[src/rtl/ls_exec.sv]
// Load/store execution unit: waits for RS operands, computes addr = datax + offset,
// runs byte-serial accesses on the memory port and broadcasts load results on the CDB.
module ls_exec #(
  parameter int DATA_W   = 32,
  parameter int TAG_W    = 4,
  parameter int UNLOCKED = 0,
  parameter int RADDR_W  = 5
) (
  input  logic               clk,
  input  logic               rst,
  input  logic               rdy,
  input  logic               rs_busy,
  input  logic [5:0]         rs_op,
  input  logic [DATA_W-1:0]  rs_offset,
  input  logic [TAG_W-1:0]   rs_tagx,
  input  logic [TAG_W-1:0]   rs_tagy,
  input  logic [TAG_W-1:0]   rs_tagw,
  input  logic [DATA_W-1:0]  rs_datax,
  input  logic [DATA_W-1:0]  rs_datay,
  input  logic [RADDR_W-1:0] rs_target,
  output logic               ls_busy,
  output logic               mem_req,
  output logic               mem_we,
  output logic [31:0]        mem_addr,
  output logic [7:0]         mem_wdata,
  input  logic [7:0]         mem_rdata,
  input  logic               mem_ack,
  output logic               cdb_valid,
  output logic [TAG_W-1:0]   cdb_tag,
  output logic [RADDR_W-1:0] cdb_target,
  output logic [DATA_W-1:0]  cdb_data
);

  localparam logic [TAG_W-1:0] TAG_FREE = TAG_W'(UNLOCKED);

  typedef enum logic [1:0] {
    S_IDLE = 2'd0,
    S_MEM  = 2'd1,
    S_DONE = 2'd2
  } state_t;

  function automatic logic is_load(input logic [2:0] op);
    is_load = (op <= 3'd4);
  endfunction

  // Index of the final byte of an access: byte ops 0, halfword 1, word 3.
  function automatic logic [1:0] last_idx(input logic [2:0] op);
    case (op)
      3'd0, 3'd3, 3'd5: last_idx = 2'd0;
      3'd1, 3'd4, 3'd6: last_idx = 2'd1;
      default:          last_idx = 2'd3;
    endcase
  endfunction

  function automatic logic [DATA_W-1:0] extend(input logic [2:0] op, input logic [31:0] raw);
    case (op)
      3'd0:    extend = DATA_W'($signed(raw[7:0]));
      3'd1:    extend = DATA_W'($signed(raw[15:0]));
      3'd3:    extend = DATA_W'(raw[7:0]);
      3'd4:    extend = DATA_W'(raw[15:0]);
      default: extend = DATA_W'(raw);
    endcase
  endfunction

  state_t               state_q, state_d;
  logic [2:0]           op_q, op_d;
  logic [TAG_W-1:0]     tagw_q, tagw_d;
  logic [RADDR_W-1:0]   target_q, target_d;
  logic [31:0]          addr_q, addr_d;
  logic [DATA_W-1:0]    datay_q, datay_d;
  logic [1:0]           cnt_q, cnt_d;
  logic [31:0]          rdata_q, rdata_d;
  logic                 mem_req_q, mem_req_d;
  logic                 mem_we_q, mem_we_d;
  logic [31:0]          mem_addr_q, mem_addr_d;
  logic [7:0]           mem_wdata_q, mem_wdata_d;
  logic                 cdb_valid_q, cdb_valid_d;
  logic [TAG_W-1:0]     cdb_tag_q, cdb_tag_d;
  logic [RADDR_W-1:0]   cdb_target_q, cdb_target_d;
  logic [DATA_W-1:0]    cdb_data_q, cdb_data_d;

  logic                 rs_load_s;
  logic                 rs_known_s;
  logic                 accept_s;
  logic [31:0]          rs_addr_s;
  logic                 last_s;
  logic [1:0]           cnt_nxt_s;
  logic [31:0]          raw_s;

  assign rs_load_s  = is_load(rs_op[2:0]);
  assign rs_known_s = (rs_op[5:3] == 3'd0);
  assign accept_s   = rs_busy && (rs_tagx == TAG_FREE) && (rs_load_s || (rs_tagy == TAG_FREE));
  assign rs_addr_s  = 32'(rs_datax + rs_offset);
  assign last_s     = (cnt_q == last_idx(op_q));
  assign cnt_nxt_s  = cnt_q + 2'd1;

  assign ls_busy    = rs_busy && (state_q != S_DONE);
  assign mem_req    = mem_req_q && rdy;
  assign mem_we     = mem_we_q;
  assign mem_addr   = mem_addr_q;
  assign mem_wdata  = mem_wdata_q;
  assign cdb_valid  = cdb_valid_q;
  assign cdb_tag    = cdb_tag_q;
  assign cdb_target = cdb_target_q;
  assign cdb_data   = cdb_data_q;

  // Load data gathered so far with the byte arriving this cycle merged in (little-endian).
  always_comb begin
    raw_s = rdata_q;
    raw_s[{cnt_q, 3'b000} +: 8] = mem_rdata;
  end

  // State and datapath registers; rdy low freezes everything.
  always_ff @(posedge clk) begin
    if (rst) begin
      state_q      <= S_IDLE;
      op_q         <= 3'd0;
      tagw_q       <= TAG_FREE;
      target_q     <= '0;
      addr_q       <= 32'd0;
      datay_q      <= '0;
      cnt_q        <= 2'd0;
      rdata_q      <= 32'd0;
      mem_req_q    <= 1'b0;
      mem_we_q     <= 1'b0;
      mem_addr_q   <= 32'd0;
      mem_wdata_q  <= 8'd0;
      cdb_valid_q  <= 1'b0;
      cdb_tag_q    <= TAG_FREE;
      cdb_target_q <= '0;
      cdb_data_q   <= '0;
    end else if (rdy) begin
      state_q      <= state_d;
      op_q         <= op_d;
      tagw_q       <= tagw_d;
      target_q     <= target_d;
      addr_q       <= addr_d;
      datay_q      <= datay_d;
      cnt_q        <= cnt_d;
      rdata_q      <= rdata_d;
      mem_req_q    <= mem_req_d;
      mem_we_q     <= mem_we_d;
      mem_addr_q   <= mem_addr_d;
      mem_wdata_q  <= mem_wdata_d;
      cdb_valid_q  <= cdb_valid_d;
      cdb_tag_q    <= cdb_tag_d;
      cdb_target_q <= cdb_target_d;
      cdb_data_q   <= cdb_data_d;
    end
  end

  // Next-state and latched-operand logic.
  always_comb begin
    state_d  = state_q;
    op_d     = op_q;
    tagw_d   = tagw_q;
    target_d = target_q;
    addr_d   = addr_q;
    datay_d  = datay_q;
    cnt_d    = cnt_q;
    rdata_d  = rdata_q;
    case (state_q)
      S_IDLE: begin
        if (accept_s) begin
          op_d     = rs_op[2:0];
          tagw_d   = rs_tagw;
          target_d = rs_target;
          addr_d   = rs_addr_s;
          datay_d  = rs_datay;
          cnt_d    = 2'd0;
          rdata_d  = 32'd0;
          state_d  = rs_known_s ? S_MEM : S_DONE;
        end else begin
          state_d  = S_IDLE;
        end
      end
      S_MEM: begin
        if (mem_ack) begin
          rdata_d = is_load(op_q) ? raw_s : rdata_q;
          cnt_d   = cnt_nxt_s;
          state_d = last_s ? S_DONE : S_MEM;
        end else begin
          state_d = S_MEM;
        end
      end
      S_DONE:  state_d = S_IDLE;
      default: state_d = S_IDLE;
    endcase
  end

  // Registered memory-port and CDB outputs for the next cycle.
  always_comb begin
    mem_req_d    = mem_req_q;
    mem_we_d     = mem_we_q;
    mem_addr_d   = mem_addr_q;
    mem_wdata_d  = mem_wdata_q;
    cdb_valid_d  = 1'b0;
    cdb_tag_d    = cdb_tag_q;
    cdb_target_d = cdb_target_q;
    cdb_data_d   = cdb_data_q;
    case (state_q)
      S_IDLE: begin
        if (accept_s && rs_known_s) begin
          mem_req_d   = 1'b1;
          mem_we_d    = !rs_load_s;
          mem_addr_d  = rs_addr_s;
          mem_wdata_d = rs_datay[7:0];
        end else if (accept_s) begin
          // Unrecognised op: retire with a zero result and no broadcast.
          cdb_tag_d    = TAG_FREE;
          cdb_target_d = rs_target;
          cdb_data_d   = '0;
        end else begin
          mem_req_d = 1'b0;
        end
      end
      S_MEM: begin
        if (mem_ack && last_s) begin
          mem_req_d    = 1'b0;
          mem_we_d     = 1'b0;
          cdb_valid_d  = is_load(op_q) && (tagw_q != TAG_FREE);
          cdb_tag_d    = (is_load(op_q) && (tagw_q != TAG_FREE)) ? tagw_q : TAG_FREE;
          cdb_target_d = target_q;
          cdb_data_d   = is_load(op_q) ? extend(op_q, raw_s) : '0;
        end else if (mem_ack) begin
          mem_addr_d  = addr_q + {30'd0, cnt_nxt_s};
          mem_wdata_d = datay_q[{cnt_nxt_s, 3'b000} +: 8];
        end else begin
          mem_req_d = 1'b1;
        end
      end
      S_DONE:  mem_req_d = 1'b0;
      default: mem_req_d = 1'b0;
    endcase
  end

endmodule

[config.mk]
export PLATFORM = ihp-sg13g2
export DESIGN_NAME = ls_exec
export DESIGN_NICKNAME = d
export VERILOG_FILES = /design/src/rtl/ls_exec.sv
export SDC_FILE = /design/constraint.sdc
export NUM_CORES = 1
export LEC_CHECK = 0
export ABC_AREA = 1
export CAP_MARGIN = 20
export CORE_MARGIN = 25
export CORE_UTILIZATION = 63
export CTS_CLUSTER_DIAMETER = 80
export CTS_CLUSTER_SIZE = 4
export DETAILED_ROUTE_END_ITERATION = 16
export DONT_BUFFER_PORTS = 1
export PLACE_DENSITY_LB_ADDON = 0.05
export SYNTH_ARGS = -nofsm -noshare
export SYNTH_HDL_FRONTEND = slang
export SYNTH_SLANG_ARGS = --single-unit
[constraint.sdc]
create_clock -name clk -period 3.7 [get_ports clk]
set_input_delay 0.185 -clock clk [delete_from_list [all_inputs] [get_ports clk]]
set_output_delay 0.185 -clock clk [all_outputs]
set_load 0.1 [all_outputs]
# Word-level counts from Yosys, hierarchy flattened
# Index checks and enable logic that the tools add are counted.
dict set report word_totals {
  out_inout_bits 85
  inputBits 132
  reg_bits 196
  elab_cells 113
}
dict set report classes {
  addsub 4
  n_reduce_logical 25
  eq_ne 17
  mux 46
  shift 3
  n_lt_le_gt_ge 2
}
# cell count
set ops {}
lappend ops {{$mux 32} 9}
lappend ops {{$pmux 32 s2} 3}
lappend ops {{$pmux 32 s4} 1}
lappend ops {{$add 32x2->32} 1}
lappend ops {{$add 32x32->32} 1}
lappend ops {{$bwmux 32} 1}
lappend ops {{$shift 8x7->32 const A} 1}
lappend ops {{$shiftx 32x6->8} 1}
lappend ops {{$shiftx 8x7->32} 1}
lappend ops {{$mux 8} 3}
lappend ops {{$mux 4} 4}
lappend ops {{$ne 2x2->1 const B} 8}
lappend ops {{$pmux 8 s2} 1}
lappend ops {{$mux 5} 3}
lappend ops {{$reduce_and 5->1} 3}
lappend ops {{$mux 2} 6}
lappend ops {{$pmux 2 s2} 3}
lappend ops {{$pmux 5 s2} 1}
lappend ops {{$eq 3x3->1 const B} 3}
lappend ops {{$logic_not 4->1} 2}
lappend ops {{$mux 1} 8}
lappend ops {{$pmux 4 s2} 1}
lappend ops {{$reduce_and 4->1} 2}
lappend ops {{$logic_and 1x1->1} 7}
lappend ops {{17 further kinds} 23}

# Depth between registers and ports, before layout
dict set report depth {
  word_depth 7
  ltp_mapped 36
  depth_no_buf 36
}

# Worst setup path before layout
# OpenSTA, ideal clock, no wires.
dict set report synth_timing {
  path_type {register to register}
  start {reg cnt_q[0]}
  end {reg mem_addr_q[31] (netlist: mem_addr[31])}
  t_arrival_ns 2.722
  stages_incl_launch_ff 34
  synth_period_minus_slack_ns 2.846
  setup_ns 0.124
  required_ns 3.576
  path_slack_ns 0.854
  n_path_buf 2
  path_cell_list {dfrbpq_1 -> buf_16 -> inv_8 -> nand2_2 -> buf_8 -> nand2_2 -> xnor2_1 -> nor3_2 -> a21oi_2 -> nor2_2 -> nand4_1 -> nor2_2 -> nand2_2 -> nor2_2 -> nand2_2 -> nor2_2 -> nand2_2 -> nor2_2 -> nand2_2 -> nor2_2 -> nand2_2 -> nor2_2 -> inv_2 -> nor2_2 -> nand3_1 -> nor3_2 -> nand3_1 -> nor3_2 -> nand4_1 -> nand2_1 -> nor2_2 -> nor2_2 -> nand2_2 -> a21oi_2}
}
dict set report synth_via {
  elab_chain_len 5
  elab_cells_between_ends 9
  classes_between {add/sub: 2; eq/ne: 2; mux: 3; reduce/logical: 2}
}
# element line
set synth_lines {}
lappend synth_lines {{start, declared} 71} ;# logic [1:0] cnt_q, cnt_d;
lappend synth_lines {{start signal, assigned} 139} ;# cnt_q <= cnt_d;
lappend synth_lines {{$add 2x1->2} 95} ;# assign cnt_nxt_s = cnt_q + 2'd1;
lappend synth_lines {{$add 32x2->32} 226} ;# mem_addr_d = addr_q + {30'd0, cnt_nxt_s};
lappend synth_lines {{$mux 32} 225} ;# end else if (mem_ack) begin
lappend synth_lines {{$mux 32} 218} ;# if (mem_ack && last_s) begin
lappend synth_lines {{$pmux 32 s2} 201} ;# case (state_q)
lappend synth_lines {{end signal, assigned} 143} ;# mem_addr_q <= mem_addr_d;
lappend synth_lines {{end, declared} 75} ;# logic [31:0] mem_addr_q, mem_addr_d;
# Parallel ways exist; a longest one is shown, timed or not. The select of a mux whose other input is x is not followed.
# A chain may end at the register's enable or synchronous reset.

# Final worst setup path
# Ends and elaborated chain as after synthesis.

==> impl_metrics.tcl <==
set metrics [dict create \
    slew_headroom 0.614 \
    critPathCaptureType "flop" \
    cpMostUsedCell "nor2_2" \
    final_antenna_net_count 0 \
    std_cell_rows 47 \
    fin_ws_ps 400 \
    grt_max_degree 59 \
    clock_latency_ps 370 \
    drv_fanout 1 \
    setup_tns_ps 0 \
    max_cap_viol_count 0 \
    area_delta_synth_final_pct 18.7 \
    final-instance-count-excl-fill 1797 \
    synth_top_area_share 0.469 \
    p_leak_nw 598 \
    violations "max-fanout violations" \
    first_iter_violations 622 \
    ys.flop_type "dfrbpq_1" \
    dieArea_um2 53000 \
    hold_viol_final 0 \
    grt_pass1_vias 10100 \
    dp.cells 1688 \
    clk_pin_slew_ps 30 \
    yosysWarningCount 1 \
    drt-total-wl_um 45300 \
    slowest_stage "dfrbpq_1" \
    overflow 0 \
    period_needed_ps 3300 \
    grtUsageTotal 0.110 \
    cts_root_buffer "buf_8" \
    die_h_um 230 \
    slowest_delay_ps 330 \
    cp_data_required_time_ps 3950 \
    grt_setup_unrepaired "no" \
    synthCells 1471 \
    port_buffers 0 \
    nWellTaps 0 \
    hold_path_class "in -> reg" \
    cts_buffers 49 \
    setup_viol 0 \
    powerDensity_nw_per_um2 222 \
    io_pins 217 \
    syn_area_per_cell_um2 13.9 \
    drv_slew 0 \
    tightest_slew_ps 968 \
    post-route-util 0.762 \
    vdd_ir_drop_max_mv 2.97 \
    firstDrtPassIters 5 \
    wl_per_cell_um 25.2 \
    vias 10600 \
    setup.worst_path.class "reg -> reg" \
    antenna_found_initial 0 \
    fp.dieW_um 230 \
    synth.largest_area_cell "dfrbpq_1" \
    start_kind "flop" \
    clockBufferDepth 3 \
    clkSinkCount 196 \
    ys_top_cells_by_area "dfrbpq_1, a21oi_1, nand2_1, o21ai_1, inv_1" \
    dp_slack_ps 461 \
    min_period_over_period 0.892 \
    drive_gt1_frac 0.0434 \
    viasPerCell 5.87 \
    seq_area_frac_synth 0.469 \
    start_util 0.642 \
    fill_cells 1472 \
    ys_types 35 \
    clock_skew_ps 5.39 \
    ys_ff_latch 196 \
    antenna_cells 0 \
    postPlaceCellArea_um2 21900 \
    coreArea_um2 31900 \
    cts_tree "done" \
    h-tree-depth 5 \
    grt_pass1_wl_um 67400 \
    drc_errors 0 \
    nNetsFinal 1927 \
    place_congestion 0.535 \
    final_area_um2 24300 \
    path_max_fanout 8 \
    syn_area_um2 20500 \
    dp_hpwl_um 34400 \
    status "finished, violations left" \
    arrival_ps 3550 \
    cts_setup_buffers 0 \
    fmax_mhz 303 \
]
[worst max-delay path, delay by kind of cell (launching register included)]
kind,cells,cell delay (ps)
compound gates,2,120
xor+xnor,1,140
buf+inv,2,120
flops,1,330
simple gates,26,2460
[power by group]
group          internal, W  switching (W)  total, W
logic             0.000137       0.000254  0.000392
registers          0.00293       0.000144   0.00308
clock network      0.00129       0.000642   0.00193
total              0.00436        0.00104   0.00540
[per-layer routing]
metal / vias to the layer above / wire, um / global-route usage
Metal1: 5469 / - / -
Metal2: 4726 / 24400 / 0.289
Metal3: 357 / 18500 / 0.160
Metal4: 2 / 2430 / 0.00535
Metal5: - / 14 / 0
[path summary, 6_finish.rpt]
path,from,endpoint,slack [ps],cells after the start
setup / recovery,cnt_q[0],mem_addr[31],400,31
hold / removal,rst,cdb_valid,20,3
setup reg to reg,cnt_q[0],mem_addr[31],400,31
hold reg to reg,datay_q[4],datay_q[4],280,2
[cell type report]
type | instances | area [um^2] | area share
Sequential cell | 196 | 9600 | 0.395
Multi-Input combinational cell | 1023 | 9210 | 0.379
Inverter | 159 | 882 | 0.0363
Tie cell | 196 | 1420 | 0.0585
Clock inverter | 4 | 21.8 | 0.000896
Clock buffer | 49 | 1500 | 0.0619
Timing Repair Buffer | 170 | 1650 | 0.0680
[cell usage in the layout, fill, tap and decap left out, types with 38 or more instances in the layout]
| master | count |
|---|---|
| inv_1 | 160 |
| nand2_1 | 227 |
| buf_1 | 124 |
| nor2_1 | 103 |
| tiehi | 196 |
| o21ai_1 | 177 |
| nand3_1 | 38 |
| a21oi_1 | 287 |
| dlygate4sd3_1 | 46 |
| dfrbpq_1 | 196 |
[cell usage after synthesis, types with 2 or more instances]
| cell type | count |
|---|---|
| a22oi_1 | 14 |
| inv_2 | 2 |
| nor2_1 | 103 |
| inv_1 | 156 |
| a221oi_1 | 5 |
| a21oi_2 | 2 |
| and2_1 | 5 |
| buf_1 | 86 |
| xnor2_1 | 20 |
| dfrbpq_1 | 196 |
| nand3_1 | 38 |
| nor3_1 | 15 |
| o21ai_1 | 177 |
| buf_8 | 3 |
| xor2_1 | 35 |
| nand2b_1 | 13 |
| nand3b_1 | 4 |
| or2_1 | 20 |
| a21o_1 | 18 |
| nor2b_1 | 6 |
| a21oi_1 | 287 |
| nand2_2 | 9 |
| nand2_1 | 227 |
| nor3_2 | 4 |
| nand4_1 | 7 |
| nor2_2 | 10 |
[state kept, by name, indices dropped and copies added, names as in the netlist]
signal / count
tagw_q: 4
target_q: 5
state_q: 2
rdata_q: 32
mem_wdata: 8
datay_q: 32
mem_we: 1
cdb_target: 5
cdb_tag: 4
mem_req_q: 1
addr_q: 32
op_q: 3
mem_addr: 32
cdb_valid: 1
cnt_q: 2
cdb_data: 32
[timing repair]
action	CTS	global route
endpoints found under the hold margin	116	0
gates resized for setup	0	0
hold buffers	46	0
[metrics by stage]
stage / hold WS (ps) / total power, W
finish: 23.4 / 0.00540
global route: 24.1 / 0.00554
CTS: 13.9 / 0.00539
detailed placement: 280 / 0.00344
global placement: 275 / 0.00343
floorplan: 266 / 0.00337
[kinds of logic (layout without fill, tap and decap cells)]
group | Yosys count | in the layout | synth area share
compound gates | 503 | 503 | 0.229
simple gates | 465 | 465 | 0.182
buf+inv | 251 | 382 | 0.0804
flops | 196 | 196 | 0.469
xor+xnor | 55 | 55 | 0.0390
other cells | 1 | 196 | 0.000355
Note: power is estimated with default switching activity, not from simulation.
